===== src/rtl/slv_rsp_scheduler.sv =====
// Round-robin arbiter sharing one AXI R channel among NREQ response sources.
// Holds the grant for a whole burst, checks payload stability and stalls.
module slv_rsp_scheduler #(
  parameter int NREQ       = 4,
  parameter int AXI_ID_W   = 8,
  parameter int AXI_DATA_W = 8,
  parameter int TIMEOUT    = 100
) (
  input  logic                       aclk,
  input  logic                       aresetn,
  input  logic                       srst,
  input  logic [NREQ-1:0]            req_valid,
  output logic [NREQ-1:0]            req_ready,
  input  logic [NREQ*AXI_ID_W-1:0]   req_id,
  input  logic [NREQ*AXI_DATA_W-1:0] req_data,
  input  logic [NREQ*2-1:0]          req_resp,
  input  logic [NREQ-1:0]            req_last,
  output logic                       rvalid,
  input  logic                       rready,
  output logic [AXI_ID_W-1:0]        rid,
  output logic [AXI_DATA_W-1:0]      rdata,
  output logic [1:0]                 rresp,
  output logic                       rlast,
  output logic [NREQ-1:0]            grant,
  output logic                       error,
  output logic                       timeout
);

  localparam int SW = $clog2(NREQ);

  typedef enum logic {
    IDLE,
    BURST
  } state_t;

  state_t          state_q, state_d;
  logic [SW-1:0]   ptr_q, ptr_d;
  logic [SW-1:0]   sel_q, sel_d;
  logic [NREQ-1:0] grant_q, grant_d;

  logic                  s_valid;
  logic [AXI_ID_W-1:0]   s_id;
  logic [AXI_DATA_W-1:0] s_data;
  logic [1:0]            s_resp;
  logic                  s_last;

  logic [2*NREQ-1:0] rot_dbl;
  logic [NREQ-1:0]   rot;
  logic [SW-1:0]     off;
  logic [SW:0]       win_sum;
  logic [SW-1:0]     win;
  logic              found;

  logic                  hold_q;
  logic [AXI_ID_W-1:0]   h_id_q;
  logic [AXI_DATA_W-1:0] h_data_q;
  logic [1:0]            h_resp_q;
  logic                  h_last_q;
  logic                  viol;
  logic                  error_q;

  logic [31:0] cnt_q, cnt_d;
  logic        timeout_q;

  logic busy, stall, done;

  always_comb begin
    s_valid = 1'b0;
    s_id    = '0;
    s_data  = '0;
    s_resp  = '0;
    s_last  = 1'b0;
    for (int i = 0; i < NREQ; i++) begin
      if (sel_q == SW'(i)) begin
        s_valid = req_valid[i];
        s_id    = req_id[i*AXI_ID_W +: AXI_ID_W];
        s_data  = req_data[i*AXI_DATA_W +: AXI_DATA_W];
        s_resp  = req_resp[i*2 +: 2];
        s_last  = req_last[i];
      end
    end
  end

  // Rotate requests so bit 0 is the pointer position; lowest set bit wins.
  assign rot_dbl = {req_valid, req_valid} >> ptr_q;
  assign rot     = rot_dbl[NREQ-1:0];

  always_comb begin
    off   = '0;
    found = 1'b0;
    for (int k = NREQ-1; k >= 0; k--) begin
      if (rot[k]) begin
        off   = SW'(k);
        found = 1'b1;
      end
    end
  end

  always_comb begin
    win_sum = {1'b0, ptr_q} + {1'b0, off};
    if (win_sum >= (SW+1)'(NREQ)) begin
      win_sum = win_sum - (SW+1)'(NREQ);
    end
    win = win_sum[SW-1:0];
  end

  assign busy   = (state_q == BURST);
  assign rvalid = busy & s_valid;
  assign rid    = rvalid ? s_id   : '0;
  assign rdata  = rvalid ? s_data : '0;
  assign rresp  = rvalid ? s_resp : '0;
  assign rlast  = rvalid & s_last;
  assign stall  = rvalid & ~rready;
  assign done   = rvalid & rready & s_last;

  always_comb begin
    req_ready = '0;
    if (busy) begin
      req_ready = grant_q & {NREQ{rready}};
    end
  end

  always_comb begin
    state_d = state_q;
    ptr_d   = ptr_q;
    sel_d   = sel_q;
    grant_d = grant_q;
    unique case (state_q)
      IDLE: begin
        if (found) begin
          state_d = BURST;
          sel_d   = win;
          grant_d = NREQ'(1) << win;
        end
      end
      BURST: begin
        if (done) begin
          state_d = IDLE;
          grant_d = '0;
          ptr_d   = (sel_q == SW'(NREQ-1)) ? '0 : sel_q + 1'b1;
        end
      end
      default: state_d = IDLE;
    endcase
  end

  assign viol = hold_q & (~s_valid |
                          (s_id   != h_id_q)   |
                          (s_data != h_data_q) |
                          (s_resp != h_resp_q) |
                          (s_last != h_last_q));

  assign cnt_d = stall ? cnt_q + 32'd1 : '0;

  always_ff @(posedge aclk or negedge aresetn) begin
    if (!aresetn) begin
      state_q   <= IDLE;
      ptr_q     <= '0;
      sel_q     <= '0;
      grant_q   <= '0;
      hold_q    <= 1'b0;
      h_id_q    <= '0;
      h_data_q  <= '0;
      h_resp_q  <= '0;
      h_last_q  <= 1'b0;
      error_q   <= 1'b0;
      cnt_q     <= '0;
      timeout_q <= 1'b0;
    end else if (srst) begin
      state_q   <= IDLE;
      ptr_q     <= '0;
      sel_q     <= '0;
      grant_q   <= '0;
      hold_q    <= 1'b0;
      h_id_q    <= '0;
      h_data_q  <= '0;
      h_resp_q  <= '0;
      h_last_q  <= 1'b0;
      error_q   <= 1'b0;
      cnt_q     <= '0;
      timeout_q <= 1'b0;
    end else begin
      state_q   <= state_d;
      ptr_q     <= ptr_d;
      sel_q     <= sel_d;
      grant_q   <= grant_d;
      hold_q    <= stall;
      h_id_q    <= s_id;
      h_data_q  <= s_data;
      h_resp_q  <= s_resp;
      h_last_q  <= s_last;
      error_q   <= error_q | viol;
      cnt_q     <= cnt_d;
      timeout_q <= (cnt_d >= 32'(TIMEOUT));
    end
  end

  assign grant   = grant_q;
  assign error   = error_q;
  assign timeout = timeout_q;

endmodule

===== config.mk =====
export PLATFORM = asap7
export DESIGN_NAME = slv_rsp_scheduler
export DESIGN_NICKNAME = d
export VERILOG_FILES = /design/src/rtl/slv_rsp_scheduler.sv
export SDC_FILE = /design/constraint.sdc
export NUM_CORES = 1
export LEC_CHECK = 0
export BUFFER_PORTS_ARGS = -buffer_cell BUFx2_ASAP7_75t_R
export CORE_MARGIN = 2.5
export CORE_UTILIZATION = 37
export CORNER = BC
export DETAILED_ROUTE_END_ITERATION = 8
export GPL_TIMING_DRIVEN = 0
export PLACE_DENSITY = 0.63
export SLEW_MARGIN = 20
export SYNTH_ARGS = -nofsm -noshare
export SYNTH_HDL_FRONTEND = slang
export SYNTH_SLANG_ARGS = --single-unit

===== constraint.sdc =====
# times in ps, capacitances in fF
create_clock -name aclk -period 780 [get_ports aclk]
set_input_delay 117 -clock aclk [delete_from_list [all_inputs] [get_ports aclk]]
set_output_delay 117 -clock aclk [all_outputs]
set_load 5 [all_outputs]

* After elaboration in Yosys (flattened, before gate mapping) *
Index checks and enable logic that the tools add are counted.

word-level totals
  bits in registers = 63
  input bits = 84
  memory bits (writable) = 0
  memories kept = 0
  memory bits (read-only) = 0
  latch bits = 0
  output and inout port bits = 30

operators by class
  multiplexer cells = 57
  $mul = 0
  equality and inequality tests = 10
  $add $sub $neg = 4
  reduce and logical (&&, ||, !) cells = 7
  magnitude comparators = 2
  shift-type cells = 2
  bitwise logic cells = 15
  div/mod/pow operators = 0

operators by type and width
  cell                     count
  $mux W8                  12
  $mux W32                 2
  $mux W2                  18
  $add A32 B1 Y32 const B  1
  $ge A32 B7 Y1 const B    1
  $mux W1                  19
  $mux W4                  4
  $ne A8 B8 Y1             2
  $pmux W4 S2              1
  $shr A8 B2 Y4            1
  $and A1 B1 Y1            6
  $reduce_and A2 Y1        3
  $reduce_bool A2 Y1       3
  $or A1 B1 Y1             5
  $and A4 B4 Y4            1
  $eq A2 B2 Y1 const B     2
  $shl A1 B2 Y4 const A    1
  $add A2 B2 Y3            1
  $ge A3 B3 Y1 const B     1
  $ne A3 B2 Y1 const B     1
  $ne A3 B3 Y1 const B     1
  $not A1 Y1               3
  $add A2 B1 Y2 const B    1
  $eq A2 B1 Y1 const B     1
  other kinds (6)          6

* Logic depth before layout (Yosys ltp) *
Gate-level depths: netlist (run 1).

  depth after elaboration = 13
  mapped depth = 9

* Worst setup path after synthesis (run 1) *
No wires, ideal clock.

  kind = input-to-output
  from = input req_valid[0]
  to = output rvalid
  arrival = 264.2 ps
  slack = 398.8 ps
  stages = 6
  cells stage by stage = NAND2x1 OA211x2 OR3x1 BUFx2 BUFx2 INVx1

on the way
  longest elaborated chain between the ends = 5

RTL lines
  element                line  RTL
  start, declared        12    input logic [NREQ-1:0] req_valid,
  $mux W1 (4 in series)  74    if (sel_q == SW'(i)) begin
  $and A1 B1 Y1          108   assign rvalid = busy & s_valid;
  end, declared          18    output logic rvalid,

Every way passes these cells.

* Worst setup path after layout (run 1) *
  from = input req_valid[0]
  to = output rdata[6]

on the way
  longest elaborated chain between the ends = 6

RTL lines
  element                line  RTL
  $mux W1 (4 in series)  74
  $and A1 B1 Y1          108
  $mux W8                110   assign rdata = rvalid ? s_data : '0;
  end, declared          21    output logic [AXI_DATA_W-1:0] rdata,

Every way passes these cells.

==> load_flow_metrics.sql, run 1 <==
INSERT INTO impl_metrics (metric_group, metric, value, unit) VALUES
('run_status', 'outcome', 'finished clean', ''),
('timing', 'final-setup-viol-count', '0', ''),
('synthesis', 'yosys_most_used_dff', 'DFFASRHQNx1_ASAP7_75t_R', ''),
('critical_path', 'timing.critical_path.buf_inv', '4', ''),
('synthesis', 'yosys-top-cells-count', 'DFFASRHQNx1_ASAP7_75t_R, NOR2x1_ASAP7_75t_R, INVx1_ASAP7_75t_R', ''),
('timing', 'timing.clock.skew', '3.45', 'ps'),
('detailed_routing', 'm3_routed_length', '742', 'um'),
('timing', 'timing_max_transition_violations_final', '0', ''),
('critical_path', 'cpMaxStageDelayCell', 'BUFx2_ASAP7_75t_R', ''),
('die', 'starting_density_of_the_core', '38.2', '%'),
('global_route', 'wire_length_of_the_first_global_routing_pass', '2450', 'um'),
('detailed_routing', 'route.vias.total', '4873', ''),
('critical_path', 'cp_top_family', 'buffers and inverters', ''),
('clocking', 'cts_sinks', '63', ''),
('critical_path', 'cpMostUsedCell', 'BUFx2_ASAP7_75t_R', ''),
('synthesis', 'post_synth.cell_area_avg', '0.133', 'sq um'),
('finish', 'area.sequential', '23.9', 'sq um'),
('clocking', 'cts_tree', 'built', ''),
('pwr', 'pwr-share-clk', '38.1', '%'),
('timing', 'slew_headroom', '34.4', '%'),
('pwr', 'intPower', '0.000204', 'W'),
('synthesis', 'synth_cell_types', '34', ''),
('synthesis', 'leading_cell_type_by_number_of_instances_after_synthesis', 'DFFASRHQNx1_ASAP7_75t_R', ''),
('clocking', 'post_cts_hold_buffer_count', '0', ''),
('timing', 'setup_repair_after_global_routing_missed_its_margin', 'false', ''),
('critical_path', 'crit_fanout', '10', ''),
('detailed_routing', 'drt-vias-per-instance', '6.45', ''),
('detailed_routing', 'routedWlPerCell', '2.08', 'um'),
('finish', 'final_net_count', '740', ''),
('finish', 'fillCellCount', '945', ''),
('critical_path', 'critPathLaunchType', 'primary input', ''),
('timing', 'post-route-period-util', '54.8', '%'),
('finish', 'drive_gt1_share', '37.5', '%'),
('synthesis', 'ys.warnings.count', '1', ''),
('critical_path', 'cpPeakStageDelay', '36', 'ps'),
('pwr', 'report.power.total', '0.000307', 'W'),
('detailed_routing', 'detailedRoute.firstIterationViolations', '160', ''),
('placement', 'detailed_place_hpwl', '1290', 'um'),
('clocking', 'cts_root_buffer', 'BUFx4_ASAP7_75t_R', ''),
('pwr', 'pwr-share-seq', '27.9', '%'),
('synthesis', 'asyncSetResetFlopFracSynth', '100', '%'),
('die', 'io_count', '114', ''),
('synthesis', 'synth.top_cell.area_share', '38.0', '%'),
('die', 'dieArea', '325', 'sq um'),
('clocking', 'cts-htree-levels', '3', ''),
('synthesis', 'synth_top_cell_by_area', 'DFFASRHQNx1_ASAP7_75t_R', ''),
('detailed_routing', 'drt_pass1_iterations', '3', ''),
('pwr', 'power.share.combinational', '34.0', '%'),
('clocking', 'clock_pin_slew_reported_for_the_worst_setup_and_hold_paths_after_clock_tree_synthesis', '15', 'ps'),
('detailed_routing', 'wl_m4', '125', 'um'),
('pwr', 'vdd_drop_max', '1.37', 'mV'),
('pwr', 'p_sw', '0.000103', 'W'),
('synthesis', 'mappedNetlistArea', '62.9', 'sq um'),
('finish', 'multiInputGateArea', '34.6', 'sq um'),
('pwr', 'pwr_density_cell', '3900', 'nW/um^2'),
('pwr', 'p_leak', '40.4', 'nW'),
('die', 'die_h', '18.0', 'um'),
('critical_path', 'setup.worst_path.class', 'in2out', ''),
('critical_path', 'critPathArrivalTime', '310', 'ps'),
('die', 'floorplan.rows', '47', ''),
('clocking', 'clk_path_buf_depth', '2', ''),
('detailed_routing', 'detail_route.wirelength', '1570', 'um'),
('timing', 'maximum_clock_frequency', '2340', 'MHz'),
('synthesis', 'post_synth_inst_count', '472', ''),
('die', 'placeableCoreArea', '164', 'sq um'),
('timing', 'timing_worst_slew_pin_value', '210', 'ps'),
('global_route', 'groute.usage.overall', '5.95', '%'),
('clocking', 'post_cts.resized_instances', '0', ''),
('detailed_routing', 'drc_markers', '0', ''),
('detailed_routing', 'detail_route.wirelength.m2', '542', 'um'),
('pwr', 'power_switching_share', '33.6', '%');
[metal layers]
| metal | track usage [%] | part of all wire (%) | up-vias |
|---|---|---|---|
| M5 | 3.91 | 10 | 0 |
| M6 | 0 | 0 | 0 |
| M7 | 0 | 0 | - |
| M2 | 11.6 | 34 | 2600 |
| M1 | - | - | 1910 |
| M4 | 2.50 | 7.9 | 98 |
| M3 | 11.3 | 47 | 265 |
[area by class of cell]
class                      count  share of cell area, %
buffer                        28                   2.82
clock buffer                  16                   2.89
inverter                      48                   2.71
multi-input combinational    332                   44.0
sequential                    63                   30.4
tap                           94                   3.48
tie                           63                   3.50
timing repair buffer         111                   10.3
[metrics by stage]
stage                     instances  setup WS [ps]  hold WS, ps  cell area [sq um]  utilization (%)
after global routing            755            346         52.3               78.7             47.8
final                           755            353         50.8               78.7             47.8
after CTS                       755            354         50.3               78.7             47.8
after detailed placement        739            354         49.8               76.4             46.5
after floorplan                 534            399         47.9               65.6                -
after global placement          739            355         49.6               76.4             46.5
[logic make-up (layout without fill, tap and decap cells)]
family / count (synthesis) / count (layout) / share of synthesized area [%]
AND/OR/NAND/NOR: 200 / 200 / 29.4
flip-flops: 63 / 63 / 38.0
other: 1 / 63 / 0.0696
buffers and inverters: 76 / 203 / 6.91
XOR/XNOR: 28 / 28 / 7.14
AO/OA/AOI/OAI: 104 / 104 / 18.5
[sequential cells by signal, indices dropped and copies added (netlist names)]
| name | cells |
|---|---|
| cnt_q | 32 |
| h_data_q | 8 |
| h_id_q | 8 |
| grant | 4 |
| h_resp_q | 2 |
| ptr_q | 2 |
| sel_q | 2 |
| busy | 1 |
| error | 1 |
| h_last_q | 1 |
| hold_q | 1 |
| timeout | 1 |
[cell usage in the layout, fill, tap and decap left out, types with 2 or more instances in the layout]
master	netlist	final
OR4x1_ASAP7_75t_R	18	18
AND2x2_ASAP7_75t_R	5	5
NAND3x1_ASAP7_75t_R	2	2
XOR2x2_ASAP7_75t_R	17	17
AND3x1_ASAP7_75t_R	24	24
BUFx6f_ASAP7_75t_R	2	2
OA31x2_ASAP7_75t_R	2	2
NOR3x1_ASAP7_75t_R	4	4
AND5x1_ASAP7_75t_R	2	2
OR2x2_ASAP7_75t_R	26	26
DFFASRHQNx1_ASAP7_75t_R	63	63
NAND2x1_ASAP7_75t_R	32	32
XNOR2x2_ASAP7_75t_R	11	11
AO221x1_ASAP7_75t_R	2	2
TIEHIx1_ASAP7_75t_R	1	63
OR3x1_ASAP7_75t_R	20	20
INVx1_ASAP7_75t_R	46	46
AOI21x1_ASAP7_75t_R	3	3
NOR2x1_ASAP7_75t_R	57	57
OR5x1_ASAP7_75t_R	5	5
AO22x1_ASAP7_75t_R	3	3
AND4x1_ASAP7_75t_R	4	4
BUFx8_ASAP7_75t_R	0	2
AO21x1_ASAP7_75t_R	34	34
BUFx4_ASAP7_75t_R	0	9
OAI21x1_ASAP7_75t_R	26	26
BUFx3_ASAP7_75t_R	2	2
OA211x2_ASAP7_75t_R	27	27
BUFx2_ASAP7_75t_R	24	136
OAI22x1_ASAP7_75t_R	2	2
OA21x2_ASAP7_75t_R	2	2
BUFx12_ASAP7_75t_R	0	4
INVx2_ASAP7_75t_R	2	2
[tightest hold or removal path, delay by kind of cell (launching register included)]
family           cells  cell delay (ps)
flip-flops           1               44
AND/OR/NAND/NOR      2               19
[power by group through the flow]
| stage | Clock (W) | Combinational, W | Sequential, W |
|---|---|---|---|
| after floorplan | 0 | 0.0000788 | 0.0000871 |
| after global placement | 0 | 0.000104 | 0.0000874 |
| after detailed placement | 0 | 0.000105 | 0.0000875 |
| after CTS | 0.000119 | 0.000105 | 0.0000855 |
| after global routing | 0.000122 | 0.000110 | 0.0000857 |
| final | 0.000117 | 0.000104 | 0.0000855 |
[path summary, 6_finish.rpt]
kind | from | to | slack, ps | depth (start not counted)
max | req_valid[0] | rdata[6] | 353 | 8
min | cnt_q[12] | cnt_q[12] | 51 | 2
max reg2reg | cnt_q[0] | timeout | 500 | 9
min reg2reg | cnt_q[12] | cnt_q[12] | 51 | 2
max in group asynchronous | aresetn | h_data_q[4] | 630 | 1
min in group asynchronous | aresetn | cnt_q[21] | 113 | 1
Note: power is estimated with default switching activity, not from simulation.
==> run 2, diff against run 1 <==
--- a/config.mk
+++ b/config.mk
@@ -5,13 +5,14 @@
 export SDC_FILE = /design/constraint.sdc
 export NUM_CORES = 1
 export LEC_CHECK = 0
+export ABC_AREA = 1
 export BUFFER_PORTS_ARGS = -buffer_cell BUFx2_ASAP7_75t_R
 export CORE_MARGIN = 2.5
 export CORE_UTILIZATION = 37
 export CORNER = BC
 export DETAILED_ROUTE_END_ITERATION = 8
 export GPL_TIMING_DRIVEN = 0
-export PLACE_DENSITY = 0.63
+export PLACE_DENSITY = 0.64
 export SLEW_MARGIN = 20
 export SYNTH_ARGS = -nofsm -noshare
 export SYNTH_HDL_FRONTEND = slang
==> constraint.sdc (replaced) <==
# times in ps, capacitances in fF
create_clock -name aclk -period 390 [get_ports aclk]
set_input_delay 58.5 -clock aclk [delete_from_list [all_inputs] [get_ports aclk]]
set_output_delay 58.5 -clock aclk [all_outputs]
set_load 5 [all_outputs]
==> run 2 against run 1 <==
Against the previous run: core utilization is 2.0 points lower; sequential power grew 110%; synthesized area up 21%; critical path depth increased by 1; wire length up 19%; die area is 15% higher; worst hold slack got worse by 22 ps; final cell count up 21%; setup slack worse by 310 ps; cell area up 17%; critical endpoint is now rdata[5]; largest cell class unchanged.
==> load_flow_metrics.sql, run 2 <==
INSERT INTO impl_metrics (metric_group, metric, value, unit) VALUES
('placement', 'gpl.final_weighted_congestion', '0.550', ''),
('timing', 'post-route-period-util', '88.7', '%'),
('worst_hold_path', 'hold_class', 'in2reg', ''),
('critical_path', 'setup.worst_path.class', 'reg2out', ''),
('clocking', 'postCtsSetupBuffers', '0', ''),
('clocking', 'post_cts.resized_instances', '0', ''),
('pwr', 'intPower', '0.000394', 'W'),
('placement', 'io_buffers', '113', ''),
('detailed_routing', 'routedWlPerCell', '2.04', 'um'),
('critical_path', 'r2r_setup_slack', '118', 'ps'),
('timing', 'tns', '0', 'ps'),
('detailed_routing', 'final_antenna_net_count', '0', ''),
('synthesis', 'synth_top_cell_by_area', 'DFFASRHQNx1_ASAP7_75t_R', ''),
('clocking', 'cts_sinks', '63', ''),
('clocking', 'cts_root_buffer', 'BUFx4_ASAP7_75t_R', ''),
('finish', 'reg.largest.list', 'cnt_q: 32 flops, h_data_q: 8 flops, h_id_q: 8 flops', ''),
('finish', 'most_common_cell_after_layout_fill_and_taps_aside', 'NOR2x1_ASAP7_75t_R', ''),
('worst_hold_path', 'worst_hold_path.endpoint', 'h_data_q[0]', ''),
('timing', 'maximum_clock_frequency', '2890', 'MHz'),
('die', 'placeableCoreArea', '200', 'sq um'),
('detailed_routing', 'drt-vias-per-instance', '6.14', ''),
('timing', 'setup_repair_after_global_routing_missed_its_margin', 'false', ''),
('timing', 'finalCriticalPeriod', '346', 'ps'),
('detailed_routing', 'detailedRoute.firstIterationViolations', '99', ''),
('clocking', 'cts_tree', 'built', ''),
('finish', 'final_core_util', '45.8', '%'),
('timing', 'slew_headroom', '32.5', '%'),
('timing', 'timing_worst_slew_pin_value', '216', 'ps'),
('pwr', 'pwr-share-clk', '27.0', '%'),
('worst_hold_path', 'hold_path_startpoint', 'req_data[24]', ''),
('worst_hold_path', 'holdPathStages', '3', ''),
('finish', 'layout-area-overhead-vs-synth', '20.8', '%'),
('clocking', 'clk_latency', '47', 'ps'),
('critical_path', 'critical_path.endpoint_type', 'output port', ''),
('synthesis', 'mappedNetlistArea', '75.9', 'sq um'),
('synthesis', 'yosys_most_used_dff', 'DFFASRHQNx1_ASAP7_75t_R', ''),
('timing', 'final-setup-viol-count', '0', ''),
('critical_path', 'critPathLaunchType', 'flop', ''),
('critical_path', 'cpPeakStageDelay', '43', 'ps'),
('detailed_routing', 'detail_route.wirelength', '1870', 'um'),
('critical_path', 'critPathArrivalTime', '287', 'ps'),
('critical_path', 'timing.rr.start', 'sel_q[1]', ''),
('critical_path', 'crit_fanout', '10', ''),
('critical_path', 'cp_cell_sequence', 'BUFx6f, INVx6, NOR2x2, AOI22x1, AOI21x1, INVx4, BUFx2, NOR2x1, BUFx2', ''),
('detailed_routing', 'drt_pass1_iterations', '3', ''),
('run_status', 'outcome', 'finished clean', ''),
('finish', 'final_cell_mix', 'NOR2x1_ASAP7_75t_R, BUFx2_ASAP7_75t_R, NAND2x1_ASAP7_75t_R', ''),
('synthesis', 'post_synth.cell_area_avg', '0.122', 'sq um'),
('die', 'die_h', '19.3', 'um'),
('clocking', 'cts-htree-levels', '3', ''),
('clocking', 'cts_inserted_buffers', '9', ''),
('global_route', 'first_global_vias', '5283', ''),
('pwr', 'power.share.combinational', '47.6', '%'),
('pwr', 'vdd_drop_max', '2.13', 'mV'),
('synthesis', 'synth_cell_types', '32', ''),
('pwr', 'p_leak', '46.4', 'nW'),
('die', 'die_x', '19.3', 'um'),
('synthesis', 'leading_cell_type_by_number_of_instances_after_synthesis', 'NOR2x1_ASAP7_75t_R', ''),
('critical_path', 'cpMostUsedCell', 'BUFx2_ASAP7_75t_R', ''),
('synthesis', 'asyncSetResetFlopFracSynth', '100', '%'),
('synthesis', 'synth.ff_latch_count', '63', ''),
('pwr', 'pwr-share-seq', '25.5', '%'),
('critical_path', 'worst-endpoint-required', '332', 'ps'),
('die', 'starting_density_of_the_core', '37.9', '%'),
('clocking', 'clock_pin_slew_reported_for_the_worst_setup_and_hold_paths_after_clock_tree_synthesis', '18', 'ps'),
('finish', 'registers.top_by_ff_count', 'cnt_q', ''),
('critical_path', 'worst_r2r_path_depth', '13', ''),
('synthesis', 'yosys-top-cells-count', 'NOR2x1_ASAP7_75t_R, NAND2x1_ASAP7_75t_R, INVx1_ASAP7_75t_R', ''),
('finish', 'fillCellCount', '1111', ''),
('global_route', 'grt_total_ovfl', '0', ''),
('synthesis', 'synth-seq-area-share', '31.5', '%'),
('placement', 'detailed_place_hpwl', '1550', 'um'),
('die', 'io_count', '114', ''),
('synthesis', 'ys.warnings.count', '1', ''),
('synthesis', 'synth.top_cell.area_share', '31.5', '%'),
('global_route', 'grt_max_degree', '64', ''),
('pwr', 'p_sw', '0.000322', 'W'),
('timing', 'timing.clock.skew', '3.00', 'ps'),
('critical_path', 'regToRegEndpoint', 'error', ''),
('clocking', 'post_cts_hold_buffer_count', '0', ''),
('pwr', 'power_switching_share', '44.9', '%'),
('finish', 'diodes', '0', ''),
('finish', 'largest_register_ff_count', '32', ''),
('global_route', 'wire_length_of_the_first_global_routing_pass', '2830', 'um'),
('finish', 'final_net_count', '891', ''),
('clocking', 'clk_path_buf_depth', '2', ''),
('pwr', 'pwr_density_cell', '7810', 'nW/um^2'),
('detailed_routing', 'route.vias.total', '5627', ''),
('die', 'floorplan.rows', '52', ''),
('synthesis', 'synth.top_cells.by_area', 'DFFASRHQNx1_ASAP7_75t_R, NOR2x1_ASAP7_75t_R, NAND2x1_ASAP7_75t_R, OAI21x1_ASAP7_75t_R, INVx1_ASAP7_75t_R', ''),
('die', 'dieArea', '373', 'sq um'),
('finish', 'drive_gt1_share', '26.4', '%'),
('synthesis', 'post_synth_inst_count', '621', ''),
('timing', 'hold_viol_final', '0', ''),
('detailed_routing', 'drc_markers', '0', ''),
('global_route', 'groute.usage.overall', '6.07', '%'),
('job', 'drv.max_cap_violation_count', '0', ''),
('critical_path', 'cpMaxStageDelayCell', 'DFFASRHQNx1_ASAP7_75t_R', ''),
('timing', 'timing_max_transition_violations_final', '0', '');
-- run 2: cell types whose count changed after synthesis, moves of 24 or more --
cell	change
NOR2x1_ASAP7_75t_R	+73
INVx1_ASAP7_75t_R	+26
AO21x1_ASAP7_75t_R	-27
NAND2x1_ASAP7_75t_R	+89
OAI21x1_ASAP7_75t_R	+29
AOI21x1_ASAP7_75t_R	+24
AND2x2_ASAP7_75t_R	+27
OA211x2_ASAP7_75t_R	-27
-- run 2: cell families after synthesis --
group                  count (synthesis)  share of synthesized area [%]
AO/OA/AOI/OAI                        109                           17.0
buffers and inverters                 94                           6.51
flip-flops                            63                           31.5
XOR/XNOR                              17                           3.59
AND/OR/NAND/NOR                      337                           41.3
other                                  1                         0.0576
-- run 2: per-layer routing --
| layer | GRT usage [%] | routed length, um | part of all wire (%) |
|---|---|---|---|
| M4 | 2.06 | 193 | 10 |
| M2 | 14.4 | 775 | 41 |
| M3 | 11.1 | 822 | 44 |
| M6 | 0 | 0 | 0 |
| M5 | 2.12 | 82 | 4.4 |
| M7 | 0 | 0 | 0 |
-- run 2: worst max path at each step --
stage | from | to | slack (ps) | cells after the start
2_1_floorplan | sel_q[1] | rdata[0] | 119 | 8
3_3_place_gp | sel_q[1] | rdata[1] | 99 | 9
3_5_place_dp | sel_q[1] | rdata[5] | 99 | 9
4_1_cts | sel_q[1] | rdata[5] | 46 | 9
5_1_grt | sel_q[1] | rdata[1] | 31 | 9
6_report | sel_q[1] | rdata[5] | 44 | 9
-- run 2: power groups by stage --
stage | Sequential, W | Combinational (W) | Clock [W]
2_1_floorplan | 0.000186 | 0.000270 | 0
3_3_place_gp | 0.000186 | 0.000342 | 0
3_5_place_dp | 0.000187 | 0.000343 | 0
4_1_cts | 0.000182 | 0.000344 | 0.000196
5_1_grt | 0.000183 | 0.000358 | 0.000205
6_report | 0.000182 | 0.000341 | 0.000193
-- run 2: area by class of cell --
| type | count | area (sq um) | area share (%) |
|---|---|---|---|
| clock buffers | 12 | 1.46 | 1.59 |
| plain buffers | 16 | 1.34 | 1.46 |
| flip-flops and latches | 63 | 23.9 | 26.0 |
| clock inverters | 4 | 0.321 | 0.350 |
| multi-input cells | 463 | 47.0 | 51.3 |
| tie cells | 63 | 2.76 | 3.01 |
| repair buffers | 113 | 8.24 | 8.99 |
| inverters | 78 | 3.60 | 3.93 |
| well taps | 104 | 3.03 | 3.31 |
-- run 2: critical path: cells and delay by family (launching register included) --
kind | cells | cell delay [ps]
flip-flops | 1 | 43
AO/OA/AOI/OAI | 2 | 49
buffers and inverters | 5 | 106
AND/OR/NAND/NOR | 2 | 31
-- run 2: through the flow --
step	setup WS [ps]	instance area (sq um)	instances	power [W]	hold WS, ps
after floorplan	119	78.6	683	0.000456	38.3
after global placement	99.2	89.9	900	0.000529	39.7
after detailed placement	99.2	89.9	900	0.000530	40.3
after CTS	46.0	91.7	916	0.000722	28.1
after global routing	31.3	91.7	916	0.000746	27.2
final	44.1	91.7	916	0.000716	28.8
==> run 3, diff against run 2 <==
--- a/config.mk
+++ b/config.mk
@@ -5,14 +5,14 @@
 export SDC_FILE = /design/constraint.sdc
 export NUM_CORES = 1
 export LEC_CHECK = 0
-export ABC_AREA = 1
+export ABC_AREA = 0
 export BUFFER_PORTS_ARGS = -buffer_cell BUFx2_ASAP7_75t_R
 export CORE_MARGIN = 2.5
-export CORE_UTILIZATION = 37
+export CORE_UTILIZATION = 50
 export CORNER = BC
 export DETAILED_ROUTE_END_ITERATION = 8
 export GPL_TIMING_DRIVEN = 0
-export PLACE_DENSITY = 0.64
+export PLACE_DENSITY = 0.82
 export SLEW_MARGIN = 20
 export SYNTH_ARGS = -nofsm -noshare
 export SYNTH_HDL_FRONTEND = slang
==> run 3 against run 2 <==
Against the previous run: via count down 11%; fmax down 1.2%; sequential power down 6%; count of clock-buffer cells in the layout up 1; critical path type unchanged; largest power group unchanged.
==> load_flow_metrics.sql, run 3 (synthesized netlist as in run 1, its figures left out) <==
INSERT INTO impl_metrics (metric_group, metric, value, unit) VALUES
('detailed_routing', 'route.vias.total', '4995', ''),
('timing', 'final-setup-viol-count', '0', ''),
('timing', 'timing_max_transition_violations_final', '0', ''),
('detailed_routing', 'routedWlPerCell', '2.06', 'um'),
('clocking', 'cts-htree-levels', '3', ''),
('detailed_routing', 'detailedRoute.firstIterationViolations', '138', ''),
('clocking', 'cts_root_buffer', 'BUFx4_ASAP7_75t_R', ''),
('clocking', 'post_cts.resized_instances', '0', ''),
('clocking', 'cts_tree', 'built', ''),
('critical_path', 'worst-endpoint-required', '332', 'ps'),
('timing', 'finalCriticalPeriod', '350', 'ps'),
('global_route', 'wire_length_of_the_first_global_routing_pass', '2380', 'um'),
('placement', 'placed_cells_incl_taps', '725', ''),
('worst_hold_path', 'worst_hold_path.endpoint', 'sel_q[0]', ''),
('critical_path', 'crit_fanout', '10', ''),
('finish', 'reg.largest.list', 'cnt_q: 32 flops, h_data_q: 8 flops, h_id_q: 8 flops', ''),
('global_route', 'first_global_vias', '4782', ''),
('placement', 'pre_cts_ws', '84.3', 'ps'),
('die', 'die_h', '16.2', 'um'),
('die', 'io_count', '114', ''),
('die', 'starting_density_of_the_core', '52.3', '%'),
('finish', 'fillCellCount', '650', ''),
('finish', 'diodes', '0', ''),
('finish', 'final_cell_mix', 'BUFx2_ASAP7_75t_R, DFFASRHQNx1_ASAP7_75t_R, TIEHIx1_ASAP7_75t_R', ''),
('placement', 'gpl.final_weighted_congestion', '0.583', ''),
('clocking', 'clk_latency', '46', 'ps'),
('worst_hold_path', 'hold_path_startpoint', 'srst', ''),
('pwr', 'p_leak', '40.0', 'nW'),
('timing', 'post-route-period-util', '89.7', '%'),
('finish', 'largest_register_ff_count', '32', ''),
('detailed_routing', 'final_antenna_net_count', '0', ''),
('pwr', 'pwr_density_cell', '7450', 'nW/um^2'),
('placement', 'io_buffers', '111', ''),
('worst_hold_path', 'hold_class', 'in2reg', ''),
('global_route', 'groute.usage.overall', '7.03', '%'),
('die', 'die_x', '16.2', 'um'),
('die', 'dieArea', '263', 'sq um'),
('global_route', 'grt_max_degree', '64', ''),
('die', 'floorplan.rows', '40', ''),
('detailed_routing', 'detail_route.wirelength', '1530', 'um'),
('timing', 'slew_headroom', '34.4', '%'),
('timing', 'timing_worst_slew_pin_value', '210', 'ps'),
('pwr', 'vdd_drop_max', '4.20', 'mV'),
('clocking', 'clock_pin_slew_reported_for_the_worst_setup_and_hold_paths_after_clock_tree_synthesis', '17', 'ps'),
('detailed_routing', 'drc_markers', '0', ''),
('clocking', 'post_cts_hold_buffer_count', '0', ''),
('detailed_routing', 'drt_pass1_iterations', '4', ''),
('timing', 'hold_viol_final', '0', ''),
('critical_path', 'critPathArrivalTime', '291', 'ps'),
('finish', 'most_common_cell_after_layout_fill_and_taps_aside', 'BUFx2_ASAP7_75t_R', ''),
('finish', 'finish.instance_area', '77.9', 'sq um'),
('critical_path', 'timing.rr.start', 'cnt_q[0]', ''),
('timing', 'hold_slack', '27.1', 'ps'),
('finish', 'drive_gt1_share', '37.5', '%'),
('critical_path', 'critPathLaunchType', 'flop', ''),
('worst_hold_path', 'holdPathStages', '2', ''),
('clocking', 'postCtsSetupBuffers', '0', ''),
('finish', 'layout-area-overhead-vs-synth', '23.9', '%'),
('critical_path', 'r2r_setup_slack', '109', 'ps'),
('die', 'placeableCoreArea', '120', 'sq um'),
('clocking', 'cts_sinks', '63', ''),
('timing', 'timing.clock.skew', '3.35', 'ps'),
('global_route', 'grt_total_ovfl', '0', ''),
('critical_path', 'worst_r2r_path_depth', '9', ''),
('timing', 'maximum_clock_frequency', '2860', 'MHz'),
('placement', 'area_after_detailed_placement', '76.0', 'sq um'),
('timing', 'finalWorstSetupSlack', '40.1', 'ps'),
('clocking', 'cts_inserted_buffers', '9', ''),
('critical_path', 'critical_path.endpoint_type', 'output port', ''),
('critical_path', 'setup.worst_path.class', 'reg2out', ''),
('run_status', 'outcome', 'finished clean', ''),
('timing', 'tns', '0', 'ps'),
('placement', 'detailed_place_hpwl', '1250', 'um'),
('finish', 'final_net_count', '740', ''),
('finish', 'instances_no_fill', '741', ''),
('timing', 'setup_repair_after_global_routing_missed_its_margin', 'false', ''),
('job', 'drv.max_cap_violation_count', '0', ''),
('detailed_routing', 'drt-vias-per-instance', '6.74', ''),
('clocking', 'clk_path_buf_depth', '2', ''),
('finish', 'registers.top_by_ff_count', 'cnt_q', ''),
('critical_path', 'regToRegEndpoint', 'timeout', '');
==> run 3: layout make-up <==
class	instances	area, sq um	area share (%)
inverter	48	2.13	2.73
timing repair buffer	111	8.09	10.4
tap	80	2.33	2.99
tie	63	2.76	3.54
buffer	28	2.22	2.84
clock inverter	3	0.277	0.356
sequential	63	23.9	30.7
clock buffer	13	1.63	2.10
multi-input combinational	332	34.6	44.4
==> run 3: worst max path at each step <==
stage               cells past startpoint  endpoint         start
CTS                                     8  rdata[6]      sel_q[0]
global placement                        8  rdata[3]  req_valid[0]
detailed placement                      8  rdata[6]  req_valid[0]
global route                            8  rdata[6]      sel_q[0]
finish                                  8  rdata[6]      sel_q[0]
floorplan                               7    rvalid      sel_q[0]
==> run 3: critical path, stage by stage, from the launching register on <==
cell                     delay [ps]
DFFASRHQNx1_ASAP7_75t_R          45
BUFx2_ASAP7_75t_R                27
NAND2x1_ASAP7_75t_R               8
OA211x2_ASAP7_75t_R              27
OR3x1_ASAP7_75t_R                32
BUFx2_ASAP7_75t_R                33
BUFx2_ASAP7_75t_R                35
NOR2x1_ASAP7_75t_R               11
BUFx2_ASAP7_75t_R                21
==> run 3: power breakdown <==
| part | internal, W | total (W) | switching [W] |
|---|---|---|---|
| combinational | 0.0000933 | 0.000209 | 0.000116 |
| sequential | 0.000165 | 0.000171 | 0.00000635 |
| clock | 0.000109 | 0.000201 | 0.0000917 |
==> run 3: metal layers <==
layer	global-route usage, %	vias to the layer above	wire length [um]	share of wire (%)
M7	0	-	0	0
M5	4.75	0	165	11
M2	12.9	2623	450	29
M6	0	0	0	0
M3	14.1	355	758	50
M4	2.81	107	155	10
M1	-	1910	-	-
==> run 3: stage by stage <==
step	power, W	utilization [%]
finish	0.000581	64.8
global route	0.000600	64.8
CTS	0.000583	64.8
detailed placement	0.000384	63.3
global placement	0.000381	63.3
floorplan	0.000332	-
